--- src/rtl/tx9_lane_framer.sv ---
// ---------------------------------------------------------------------------
// tx9_lane_framer
//   Source stage for the 9-lane LVDS transmitter. It accepts an 80-bit
//   valid/ready payload stream and produces nine registered 10-bit lane words
//   per cycle. Lanes 0-7 carry payload slices and lane 8 carries a control word
//   {type[1:0], seq[3:0], 4-bit parity field}. After every PLL lock the block
//   sends TRAIN_PATTERN on all nine lanes for TRAIN_CYCLES cycles. Only after
//   that does it accept data, so the receiver can word-align.
//
//   Optional feature macro: TX9_LANE_PARITY_EN
//     defined   -> data words carry even parity of the payload in o8_p[0]
//     undefined -> o8_p[3:0] is always 4'b0000 and no parity logic is built
//
// Ports
//   I_clk        in   1   transmitter core clock
//   I_rst_n      in   1   asynchronous active-low reset
//   I_tx_locked  in   1   PLL lock (asynchronous, 2-flop synchronised here)
//   I_data       in   80  payload word
//   I_valid      in   1   I_data valid
//   O_ready      out  1   block accepts I_data this cycle
//   o0_p..o7_p   out  10  data lane words, o<k>_p = payload[10k+9:10k]
//   o8_p         out  10  control lane word
//   O_link_up    out  1   high while the framer is in RUN
// ---------------------------------------------------------------------------
module tx9_lane_framer #(
    parameter int unsigned TRAIN_CYCLES  = 256,
    parameter logic [9:0]  TRAIN_PATTERN = 10'h3E0,
    parameter logic [9:0]  IDLE_DATA     = 10'h000
) (
    input  logic        I_clk,
    input  logic        I_rst_n,
    input  logic        I_tx_locked,
    input  logic [79:0] I_data,
    input  logic        I_valid,
    output logic        O_ready,
    output logic [9:0]  o0_p,
    output logic [9:0]  o1_p,
    output logic [9:0]  o2_p,
    output logic [9:0]  o3_p,
    output logic [9:0]  o4_p,
    output logic [9:0]  o5_p,
    output logic [9:0]  o6_p,
    output logic [9:0]  o7_p,
    output logic [9:0]  o8_p,
    output logic        O_link_up
);

    typedef enum logic [1:0] {
        ST_WAIT_LOCK = 2'b00,
        ST_TRAIN     = 2'b01,
        ST_RUN       = 2'b10
    } state_t;

    localparam logic [15:0] TRAIN_LOAD = 16'(TRAIN_CYCLES - 32'd1);

`ifdef TX9_LANE_PARITY_EN
    // Even parity over the full 80-bit payload.
    function automatic logic parity80(input logic [79:0] d);
        return ^d;
    endfunction
`endif

    // Low nibble of the control word for a data word.
    function automatic logic [3:0] ctrl_low(input logic [79:0] d);
`ifdef TX9_LANE_PARITY_EN
        return {3'b000, parity80(d)};
`else
        return 4'b0000;
`endif
    endfunction

    logic [1:0]  lock_sync_r;
    logic        lock_s;
    state_t      state_r, state_nxt_s;
    logic [15:0] train_cnt_r, train_cnt_nxt_s;
    logic [3:0]  seq_r, seq_nxt_s;
    logic [79:0] fifo_mem_r [2];
    logic [79:0] fifo_mem_nxt_s [2];
    logic [1:0]  count_r, count_nxt_s;
    logic [9:0]  lane_r [8];
    logic [9:0]  lane_nxt_s [8];
    logic [9:0]  ctrl_r, ctrl_nxt_s;
    logic        ready_r, link_r;
    logic        push_s;
    logic        have_word_s;
    logic [79:0] word_s;

    assign lock_s = lock_sync_r[1];
    // A handshake during a lock-loss cycle is accepted but its word is dropped.
    assign push_s = I_valid & ready_r & lock_s;

    // Two-flop synchroniser for the asynchronous PLL lock.
    always_ff @(posedge I_clk or negedge I_rst_n) begin
        if (!I_rst_n) begin
            lock_sync_r <= 2'b00;
        end else begin
            lock_sync_r <= {lock_sync_r[0], I_tx_locked};
        end
    end

    // FSM next-state and training counter; lock loss overrides everything.
    always_comb begin
        state_nxt_s     = state_r;
        train_cnt_nxt_s = train_cnt_r;
        if (!lock_s) begin
            state_nxt_s     = ST_WAIT_LOCK;
            train_cnt_nxt_s = 16'd0;
        end else begin
            case (state_r)
                ST_WAIT_LOCK: begin
                    state_nxt_s     = ST_TRAIN;
                    train_cnt_nxt_s = TRAIN_LOAD;
                end
                ST_TRAIN: begin
                    if (train_cnt_r == 16'd0) begin
                        state_nxt_s = ST_RUN;
                    end else begin
                        train_cnt_nxt_s = train_cnt_r - 16'd1;
                    end
                end
                ST_RUN: begin
                    state_nxt_s = ST_RUN;
                end
                default: begin
                    state_nxt_s     = ST_WAIT_LOCK;
                    train_cnt_nxt_s = 16'd0;
                end
            endcase
        end
    end

    // FIFO update and next lane words. A push into an empty FIFO bypasses
    // storage so the word reaches the lanes on the following cycle.
    always_comb begin
        fifo_mem_nxt_s[0] = fifo_mem_r[0];
        fifo_mem_nxt_s[1] = fifo_mem_r[1];
        count_nxt_s       = count_r;
        seq_nxt_s         = seq_r;
        have_word_s       = 1'b0;
        word_s            = 80'd0;
        ctrl_nxt_s        = 10'h000;
        for (int k = 0; k < 8; k++) begin
            lane_nxt_s[k] = 10'h000;
        end

        if (!lock_s) begin
            count_nxt_s = 2'd0;
            seq_nxt_s   = 4'd0;
        end else if (state_r == ST_TRAIN) begin
            count_nxt_s = 2'd0;
            ctrl_nxt_s  = TRAIN_PATTERN;
            for (int k = 0; k < 8; k++) begin
                lane_nxt_s[k] = TRAIN_PATTERN;
            end
        end else if (state_r == ST_RUN) begin
            case (count_r)
                2'd0: begin
                    if (push_s) begin
                        have_word_s = 1'b1;
                        word_s      = I_data;
                    end else begin
                        have_word_s = 1'b0;
                    end
                end
                2'd1: begin
                    have_word_s = 1'b1;
                    word_s      = fifo_mem_r[0];
                    if (push_s) begin
                        fifo_mem_nxt_s[0] = I_data;
                    end else begin
                        count_nxt_s = 2'd0;
                    end
                end
                2'd2: begin
                    have_word_s       = 1'b1;
                    word_s            = fifo_mem_r[0];
                    fifo_mem_nxt_s[0] = fifo_mem_r[1];
                    if (push_s) begin
                        fifo_mem_nxt_s[1] = I_data;
                    end else begin
                        count_nxt_s = 2'd1;
                    end
                end
                default: begin
                    count_nxt_s = 2'd0;
                end
            endcase

            if (have_word_s) begin
                for (int k = 0; k < 8; k++) begin
                    lane_nxt_s[k] = word_s[10*k +: 10];
                end
                ctrl_nxt_s = {2'b01, seq_r, ctrl_low(word_s)};
                seq_nxt_s  = seq_r + 4'd1;
            end else begin
                for (int k = 0; k < 8; k++) begin
                    lane_nxt_s[k] = IDLE_DATA;
                end
                ctrl_nxt_s = {2'b00, seq_r, 4'b0000};
            end
        end else begin
            count_nxt_s = 2'd0;
        end
    end

    // State, counters, FIFO storage and registered outputs.
    always_ff @(posedge I_clk or negedge I_rst_n) begin
        if (!I_rst_n) begin
            state_r       <= ST_WAIT_LOCK;
            train_cnt_r   <= 16'd0;
            seq_r         <= 4'd0;
            count_r       <= 2'd0;
            fifo_mem_r[0] <= 80'd0;
            fifo_mem_r[1] <= 80'd0;
            ctrl_r        <= 10'h000;
            ready_r       <= 1'b0;
            link_r        <= 1'b0;
            for (int k = 0; k < 8; k++) begin
                lane_r[k] <= 10'h000;
            end
        end else begin
            state_r       <= state_nxt_s;
            train_cnt_r   <= train_cnt_nxt_s;
            seq_r         <= seq_nxt_s;
            count_r       <= count_nxt_s;
            fifo_mem_r[0] <= fifo_mem_nxt_s[0];
            fifo_mem_r[1] <= fifo_mem_nxt_s[1];
            ctrl_r        <= ctrl_nxt_s;
            // Ready and link-up are pre-decoded from next state so they come
            // straight from flops with no path from I_valid.
            ready_r       <= (state_nxt_s == ST_RUN) && (count_nxt_s < 2'd2);
            link_r        <= (state_nxt_s == ST_RUN);
            for (int k = 0; k < 8; k++) begin
                lane_r[k] <= lane_nxt_s[k];
            end
        end
    end

    assign O_ready   = ready_r;
    assign O_link_up = link_r;
    assign o0_p      = lane_r[0];
    assign o1_p      = lane_r[1];
    assign o2_p      = lane_r[2];
    assign o3_p      = lane_r[3];
    assign o4_p      = lane_r[4];
    assign o5_p      = lane_r[5];
    assign o6_p      = lane_r[6];
    assign o7_p      = lane_r[7];
    assign o8_p      = ctrl_r;

endmodule
--- config.mk ---
export PLATFORM = asap7
export DESIGN_NAME = tx9_lane_framer
export DESIGN_NICKNAME = d
export VERILOG_FILES = /design/src/rtl/tx9_lane_framer.sv
export SDC_FILE = /design/constraint.sdc
export NUM_CORES = 1
export LEC_CHECK = 0
export ABC_AREA = 1
export ABC_CLOCK_PERIOD_IN_PS = 300
export BUFFER_PORTS_ARGS = -buffer_cell BUFx2_ASAP7_75t_R
export CORE_UTILIZATION = 53
export CORNER = TC
export DETAILED_ROUTE_END_ITERATION = 6
export MAX_ROUTING_LAYER = M5
export PLACE_DENSITY = 0.78
export SLEW_MARGIN = 20
export SYNTH_ARGS = -nofsm -noshare
export SYNTH_HDL_FRONTEND = slang
export SYNTH_SLANG_ARGS = --single-unit
--- constraint.sdc ---
# times in ps, capacitances in fF
create_clock -name I_clk -period 300 [get_ports I_clk]
set_input_delay 0 -clock I_clk [delete_from_list [all_inputs] [get_ports I_clk]]
set_output_delay 0 -clock I_clk [all_outputs]
set_load 2 [all_outputs]
==> results of run 1 <==
## flip-flops by register name, indices dropped and copies added (netlist names)
register / cells
O_link_up: 1
O_ready: 1
count_r: 2
fifo_mem_r: 160
lock_sync_r: 2
o0_p: 10
o1_p: 10
o2_p: 10
o3_p: 10
o4_p: 10
o5_p: 10
o6_p: 10
o7_p: 10
o8_p: 6
seq_r: 4
state_r: 1
train_cnt_r: 16
## repair_timing
item | 4_1_cts | 5_1_grt
endpoints found under the setup margin | 0 | 36
hold endpoints to repair | 470 | 38
setup buffers | 0 | 2
hold buffers | 392 | 47
## worst max-delay path, stage by stage (launching register included)
cell	delay [ps]
DFFASRHQNx1	61
INVx1	23
AND3x1	37
AND3x2	40
BUFx24	30
AOI22x1	18
BUFx2	25
OAI21x1	13
## placed cells by master, fill, tap and decap left out, types with 4 or more instances in the layout
master / netlist / routed
BUFx3: 28 / 23
AND3x1: 7 / 6
AO21x1: 171 / 171
NAND2x1: 100 / 98
BUFx6f: 3 / 23
OA21x2: 75 / 75
AOI22x1: 40 / 40
DFFASRHQNx1: 273 / 273
TIELOx1: 1 / 4
INVx2: 4 / 4
OAI21x1: 56 / 56
AO22x1: 40 / 40
BUFx8: 0 / 39
INVx1: 194 / 194
NAND2x2: 3 / 5
BUFx4: 0 / 5
TIEHIx1: 1 / 273
BUFx2: 55 / 622
AO21x2: 20 / 20
AOI21x1: 9 / 9
NOR2x1: 196 / 196
AND2x2: 46 / 46
## per-stage QoR
stage | hold slack, ps | total power, µW
floorplan | -21.2 | 887
finish | 8.50 | 1940
CTS | -64.8 | 1920
global placement | 5.55 | 967
global route | 3.39 | 1990
detailed placement | 5.70 | 968
## metal layers
metal | vias to the layer above | global-route usage (%) | part of all wire, %
M5 | 0 | 2.56 | 3.0
M3 | 1074 | 25.9 | 53
M2 | 8366 | 26.1 | 33
M4 | 154 | 2.47 | 11
M1 | 5774 | - | -
M7 | - | - | 0
M6 | 0 | - | 0
## synthesized netlist by cell type, types with 4 or more instances
cell         count
DFFASRHQNx1    273
NOR2x1         196
INVx1          194
AO21x1         171
NAND2x1        100
OA21x2          75
OAI21x1         56
BUFx2           55
AND2x2          46
AO22x1          40
AOI22x1         40
BUFx3           28
AO21x2          20
AOI21x1          9
AND3x1           7
BUFx4f           4
INVx2            4
## power by group through the flow
| stage | Combinational, µW | Sequential (µW) | Clock, µW |
|---|---|---|---|
| finish | 305 | 746 | 886 |
| global route | 320 | 746 | 925 |
| floorplan | 124 | 763 | 0 |
| global placement | 204 | 763 | 0 |
| detailed placement | 205 | 763 | 0 |
| CTS | 285 | 746 | 884 |
## cell type report
| class | count | area, µm² |
|---|---|---|
| clock buffers | 57 | 8.21 |
| repair buffers | 666 | 53.0 |
| tie cells | 277 | 12.1 |
| clock inverters | 1 | 0.0729 |
| well taps | 142 | 4.14 |
| fillers | 1590 | 102 |
| multi-input cells | 781 | 77.0 |
| flip-flops and latches | 273 | 103 |
| inverters | 199 | 8.79 |
## worst paths after layout
check | end | slack (ps) | cells after the start
min in group asynchronous | fifo_mem_r[58] | 35 | 6
worst min-delay path | fifo_mem_r[25] | 9 | 6
worst max-delay path | o4_p[9] | 0.8 | 7
max in group asynchronous | fifo_mem_r[17] | 148 | 7
worst min register to register | lock_sync_r[1] | 49 | 1
worst max register to register | o4_p[9] | 0.8 | 7
## cell families (layout without fill, tap and decap cells)
family                    Yosys count  after routing  synth area share (%)
DFF                               273            273                  52.6
buffers and inverters             290            923                  8.34
and+or+nand+nor                   363            363                  16.5
xor gates and xnor gates            4              4                 0.326
AOI/OAI and AO/OA                 414            414                  22.2
other                               2            277                0.0444
==> flow_summary.ini, run 1 <==
[status]
status = finished clean

[grt]
track_usage_pct = 15.3
grt_max_degree = 109
grt_pass1_wl_um = 7050
grt_pass1_vias = 14300
globalRoute.totalOverflow = 0

[power]
p_clk_share_pct = 45.7
irDropWorstVdd_mv = 2.79
power_density_nw_per_um2 = 7260
sw_frac_of_total_pct = 28.3
power_switching_uw = 548
seqPwrFrac_pct = 38.5
leakage_uw = 0.210
comb_power_share_pct = 15.7
p_int_uw = 1390

[logic_synthesis]
synthCells = 1346
synth-seq-area-share_pct = 52.6
syn_area_um2 = 197
async_flop_share_pct = 100
avgSynthCellArea_um2 = 0.146
yosys_warnings = 1
synth.top_cell.area_share_pct = 52.6
ys_ff_latch = 273
synthFlopType = DFFASRHQNx1
yosys.area.top_type = DFFASRHQNx1
synthTopCellsByArea = DFFASRHQNx1 (53%), NOR2x1 (8.7%), AO21x1 (7.6%)
yosysUniqueCellTypes = 31

[cts]
cts.sinks = 273
cts_inserted_buffers = 34
root_buffer = BUFx4
cts_tree = done
cts.clk_slew.worst_paths_ps = 16
cts_max_level = 2
insertion_delay_ps = 95
clk_path_buf_depth = 3

[finish]
antenna_cells = 0
finalInstanceArea_um2 = 267
area_delta_synth_final_pct = 35.5
drive_gt1_share_pct = 39.1
fin_nets = 2316
final_cells = 2396
final_util_pct = 72.4

[routing]
wl_m2_um = 1450
routed_wl_um = 4430
drt_iter0_drc = 341
first_pass_iters = 4
dr_wl_m3_um = 2360
route.detailed.drc = 0
postRouteAntennaNets = 0
m4RoutedLength_um = 485
via_per_inst = 6.41
wire_per_inst_um = 1.85
vias = 15400

[floorplanning]
io_pins = 176
fp.coreArea_um2 = 369
rows = 71
die_h_um = 21.3
fp.dieArea_um2 = 453
die_w_um = 21.3
start_util_pct = 53.4

[setup_path]
crit_type = flip-flop to flip-flop
cp-startpoint = lock_sync_r[1]
end_kind = flip-flop
arrival_ps = 369
cp_max_fo = 43
r2r_start = lock_sync_r[1]
worst_setup_path_start_kind = flip-flop
required_ps = 370

[sta]
grt_setup_unrepaired = yes
max_freq_ghz = 3.34
maxSlewViolCount = 0
hold_violations = 0
worst_pin_slew_ps = 177
finalClockSkew_ps = 6.71
setup_ws_ps = 0.757
finalCritPeriodShare_pct = 99.7
setup_violations = 0
setup_tns_ps = 0
maxSlewHeadroom_pct = 44.8
min_period_ps = 299

[place]
place_inst = 1896
placed_cell_area_um2 = 225
gp_congestion = 0.582
hpwl_um = 2510
pre_cts_ws_ps = 12.2
io_buffers = 171

[flow_run]
max_cap_violations = 0

[min_path]
hp-class = primary input to flip-flop
hp-start = I_data[25]
Note: power is estimated with default switching activity, not from simulation.
==> inputs of run 2 (changes only) <==
--- a/config.mk
+++ b/config.mk
@@ -7,7 +7,7 @@
 export LEC_CHECK = 0
 export ABC_AREA = 1
 export ABC_CLOCK_PERIOD_IN_PS = 300
-export BUFFER_PORTS_ARGS = -buffer_cell BUFx2_ASAP7_75t_R
+export BUFFER_PORTS_ARGS = -buffer_cell BUFx4_ASAP7_75t_R
 export CORE_UTILIZATION = 53
 export CORNER = TC
 export DETAILED_ROUTE_END_ITERATION = 6
==> run 2 against run 1 <==
  * The flow now finishes with violations (negative setup slack)
  * Sequential power about the same
  * Utilization is 0.087 points higher
  * Non-clock buffer count shrank 77
  * Final cell count shrank 3.2%
  * Count of clock-buffer cells in the layout did not move
  * Setup slack worse by 2.4 ps
  * First-iteration DRC count is 9.7% lower
  * Total power fell by 1.1%
  * Design area rose by 0.12%
  * Die area is the same
  * Clock skew decreased by 0.48 ps
  * Global-route usage decreased by 0.51 points
  * Largest cell class unchanged
==> flow_summary.ini, run 2 (same netlist as run 1, synthesis figures left out) <==
[status]
status = finished with violations
violations = negative setup slack

[cts]
clk_path_buf_depth = 3
root_buffer = BUFx4
insertion_delay_ps = 92
cts.clk_slew.worst_paths_ps = 16
cts.sinks = 273
cts_inserted_buffers = 34
cts_tree = done
cts_max_level = 2

[setup_path]
end_kind = flip-flop
cp_max_fo = 56
rrSetupSlack_ps = -2
crit_top_cell = NAND2x1
worstRegToRegCells = 8
worst_path_max_delay_cell = DFFASRHQNx1
cp.depth = 8
required_ps = 384
worst_setup_path_start_kind = flip-flop
arrival_ps = 385
crit_type = flip-flop to flip-flop
crit_buf_inv = 3
crit_family = simple AND/OR/NAND/NOR gates
slowest_delay_ps = 71
worstPathCellList = BUFx3 -> NAND2x1 -> NAND2x1 -> BUFx6f -> NAND2x2 -> BUFx12f -> NOR2x1 -> AO21x1

[sta]
maxSlewHeadroom_pct = 54.4
setup_ws_ps = -1.66
finalClockSkew_ps = 6.24
max_freq_ghz = 3.32
hold_violations = 0
grt_setup_unrepaired = yes
setup_tns_ps = -5.44
min_period_ps = 302
finalCritPeriodShare_pct = 101
setup_violations = 5
maxSlewViolCount = 0
worst_pin_slew_ps = 146

[grt]
grt_max_degree = 105
grt_pass1_vias = 14200
track_usage_pct = 14.8
grt_pass1_wl_um = 6900
globalRoute.totalOverflow = 0

[routing]
postRouteAntennaNets = 0
first_pass_iters = 4
wire_per_inst_um = 1.85
route.detailed.drc = 0
routed_wl_um = 4300
via_per_inst = 6.45
drt_iter0_drc = 308
vias = 15000

[floorplanning]
fp.dieArea_um2 = 453
die_h_um = 21.3
io_pins = 176
start_util_pct = 53.4
rows = 71
die_w_um = 21.3
fp.coreArea_um2 = 369

[place]
gp_congestion = 0.599
io_buffers = 171
place_inst = 1878
hpwl_um = 2450

[finish]
antenna_cells = 0
final_cells = 2320
largest_register = fifo_mem_r
final_cell_mix = BUFx2 (388), DFFASRHQNx1 (273), TIEHIx1 (273)
area_delta_synth_final_pct = 35.7
fin_nets = 2239
final_common_cell = BUFx2
drive_gt1_share_pct = 37.1
largest_reg_flops = 160
reg.largest.list = fifo_mem_r x160, train_cnt_r x16

[power]
power_density_nw_per_um2 = 7170
p_int_uw = 1380
p_clk_share_pct = 45.5
irDropWorstVdd_mv = 3.11
power_switching_uw = 536
leakage_uw = 0.221
p_total_uw = 1920
seqPwrFrac_pct = 38.9
sw_frac_of_total_pct = 28.0
comb_power_share_pct = 15.5

[min_path]
hp-class = primary input to flip-flop
hold_depth = 7

[flow_run]
max_cap_violations = 0
==> run 2: cell types whose count changed in the layout (fill, tap and decap cells not counted), sizes merged <==
| cell | change |
|---|---|
| INV | +1 |
| BUF | -77 |
==> run 2: power by group through the flow <==
stage / logic, µW / clock network, µW / registers, µW
after CTS: 292 / 873 / 746
after floorplan: 124 / 0 / 763
after global routing: 313 / 912 / 746
final: 298 / 872 / 746
after detailed placement: 222 / 0 / 763
after global placement: 222 / 0 / 763
==> run 2: timing repair <==
action | CTS | global route
setup buffers | 0 | 4
endpoints found under the setup margin | 0 | 66
endpoints found under the hold margin | 466 | 0
hold buffers | 373 | 0
==> run 2: metal layers <==
layer  part of all wire, %  GRT usage (%)  up-vias  wire length, µm
M1                       -              -     5621                -
M2                      34           26.1     8249             1470
M5                     2.7           2.26        0              118
M6                       0              -        0                0
M4                      10           2.28      141              445
M3                      53           24.6      951             2260
M7                       0              -        -                0
==> run 2: worst paths after layout <==
| check | start | end |
|---|---|---|
| worst min-delay path | I_valid | count_r[0] |
| min in group asynchronous | I_rst_n | fifo_mem_r[137] |
| worst max register to register | count_r[1] | fifo_mem_r[100] |
| max in group asynchronous | I_rst_n | fifo_mem_r[110] |
| worst min register to register | lock_sync_r[0] | lock_sync_r[1] |
| worst max-delay path | count_r[1] | fifo_mem_r[100] |
==> run 2: worst reg2reg max path, stage by stage, from the launching register on <==
cell	delay, ps
DFFASRHQNx1	71
BUFx3	28
NAND2x1	19
NAND2x1	17
BUFx6f	24
NAND2x2	24
BUFx12f	30
NOR2x1	55
AO21x1	25
==> run 2: stage by stage <==
stage / hold WS (ps) / setup slack (ps) / util (%) / area [µm²]
floorplan: -21.2 / 7.42 / - / 209
global placement: 12.6 / 15.4 / 62.1 / 229
detailed placement: 12.6 / 18.3 / 62.1 / 229
CTS: 0.883 / 4.27 / 71.7 / 264
global route: 1.42 / -5.07 / 72.5 / 267
finish: 5.66 / -1.66 / 72.5 / 267
==> run 2: final cells by class <==
| cell class | instances | area, µm² |
|---|---|---|
| Multi-Input combinational cell | 781 | 77.2 |
| Sequential cell | 273 | 103 |
| Clock inverter | 2 | 0.160 |
| Tap cell | 142 | 4.14 |
| Tie cell | 277 | 12.1 |
| Inverter | 199 | 8.81 |
| Clock buffer | 57 | 8.06 |
| Timing Repair Buffer | 589 | 53.2 |
| Fill cell | 1669 | 101 |
==> inputs of run 3 (changes only) <==
--- a/config.mk
+++ b/config.mk
@@ -11,8 +11,10 @@
 export CORE_UTILIZATION = 53
 export CORNER = TC
 export DETAILED_ROUTE_END_ITERATION = 6
+export GPL_ROUTABILITY_DRIVEN = 0
 export MAX_ROUTING_LAYER = M5
 export PLACE_DENSITY = 0.78
+export SKIP_LAST_GASP = 1
 export SLEW_MARGIN = 20
 export SYNTH_ARGS = -nofsm -noshare
 export SYNTH_HDL_FRONTEND = slang
==> run 3 against run 2 <==
  * The run now ends clean
  * Maximum frequency up 0.82%
  * Critical path depth unchanged
  * Utilization about the same
  * Combinational power about the same
==> flow_summary.ini, run 3 (same netlist as run 1, synthesis figures left out) <==
[sta]
worst_pin_slew_ps = 148
grt_setup_unrepaired = yes
finalCritPeriodShare_pct = 99.7
hold_slack_ps = 5.67
max_freq_ghz = 3.34
finalClockSkew_ps = 6.26
hold_violations = 0
maxSlewViolCount = 0
min_period_ps = 299
maxSlewHeadroom_pct = 53.9
setup_violations = 0

[routing]
m4RoutedLength_um = 450
vias = 14900
via_per_inst = 6.44
route.detailed.drc = 0
wl_m2_um = 1470
dr_wl_m3_um = 2260
routed_wl_um = 4300
drt_iter0_drc = 305
postRouteAntennaNets = 0
wire_per_inst_um = 1.85
first_pass_iters = 4

[setup_path]
worstPathCellList = BUFx3 -> NAND2x1 -> NAND2x1 -> BUFx6f -> NAND2x2 -> BUFx12f -> NOR2x1 -> AO21x1
arrival_ps = 383
crit_type = flip-flop to flip-flop
required_ps = 384
crit_family = buffers and inverters
slowest_delay_ps = 71
worstRegToRegCells = 8
cp.depth = 8
worst_setup_path_start_kind = flip-flop
rrSetupSlack_ps = 0.8
end_kind = flip-flop
worst_path_max_delay_cell = DFFASRHQNx1
crit_buf_inv = 3
cp_max_fo = 56
crit_top_cell = NAND2x1

[floorplanning]
fp.dieArea_um2 = 453
start_util_pct = 53.4
io_pins = 176
fp.coreArea_um2 = 369
rows = 71
die_h_um = 21.3
die_w_um = 21.3

[cts]
cts.clk_slew.worst_paths_ps = 16
cts_max_level = 2
insertion_delay_ps = 92
root_buffer = BUFx4
clk_path_buf_depth = 3
cts_inserted_buffers = 34
cts_tree = done
cts.sinks = 273

[finish]
drive_gt1_share_pct = 37.1
final_common_cell = BUFx2
largest_reg_flops = 160
finalInstanceArea_um2 = 267
final_util_pct = 72.5
final_cell_mix = BUFx2 (388), DFFASRHQNx1 (273), TIEHIx1 (273)
fin_nets = 2239
largest_register = fifo_mem_r
antenna_cells = 0
area_delta_synth_final_pct = 35.6
reg.largest.list = fifo_mem_r x160, train_cnt_r x16

[min_path]
hp-class = primary input to flip-flop
hold_depth = 7

[grt]
track_usage_pct = 14.8
globalRoute.totalOverflow = 0
top_usage_layer = M2
m2_usage_pct = 26.1
grt_pass1_wl_um = 6900
grt_pass1_vias = 14200
use_m4_pct = 2.28
grt_max_degree = 105
m3_usage_pct = 24.6

[flow_run]
max_cap_violations = 0

[power]
irDropWorstVdd_mv = 3.11
leakage_uw = 0.221
power_density_nw_per_um2 = 7170

[place]
hpwl_um = 2450
placed_cell_area_um2 = 229
io_buffers = 171

[status]
status = finished clean
==> run 3: worst reg2reg max path, stage by stage, from the launching register on <==
cell and delay (ps):
DFFASRHQNx1 71, BUFx3 28, NAND2x1 19, NAND2x1 17, BUFx6f 24, NAND2x2 21
BUFx12f 28, NOR2x1 56, AO21x1 25
==> run 3: cell type report <==
| type | count | area, µm² |
|---|---|---|
| Sequential cell | 273 | 103 |
| Tap cell | 142 | 4.14 |
| Multi-Input combinational cell | 781 | 77.1 |
| Clock inverter | 2 | 0.160 |
| Fill cell | 1672 | 102 |
| Tie cell | 277 | 12.1 |
| Timing Repair Buffer | 589 | 53.1 |
| Clock buffer | 57 | 8.06 |
| Inverter | 199 | 8.81 |
==> run 3: power breakdown <==
group	leakage [µW]	internal, µW	switching, µW
Sequential	0.0449	737	9.33
Combinational	0.165	147	150
Clock	0.0107	496	376
==> run 3: path summary, 6_finish.rpt <==
check / start / end
worst max-delay path: count_r[1] / fifo_mem_r[100]
worst min-delay path: I_valid / count_r[0]
worst max register to register: count_r[1] / fifo_mem_r[100]
worst min register to register: lock_sync_r[0] / lock_sync_r[1]
max in group asynchronous: I_rst_n / fifo_mem_r[110]
min in group asynchronous: I_rst_n / fifo_mem_r[137]
==> run 3: through the flow <==
stage	instances	TNS (ps)	worst slack, ps	power (µW)
4_1_cts	2310	0	4.27	1910
2_1_floorplan	1621	0	7.42	887
3_3_place_gp	1878	0	15.4	985
3_5_place_dp	1878	0	18.3	985
6_report	2320	0	0.791	1920
5_1_grt	2320	-83.2	-5.93	1970
==> run 3: repair_timing <==
action,in CTS,in global routing
hold buffers,373,0
setup buffers,0,4
endpoints found under the setup margin,0,66
hold endpoints to repair,466,0
==> run 3: routing by layer <==
metal	part of all wire, %	vias up
M4	10	142
M3	52	969
M2	34	8214
M6	0	0
M7	0	-
M5	2.8	0
M1	-	5621
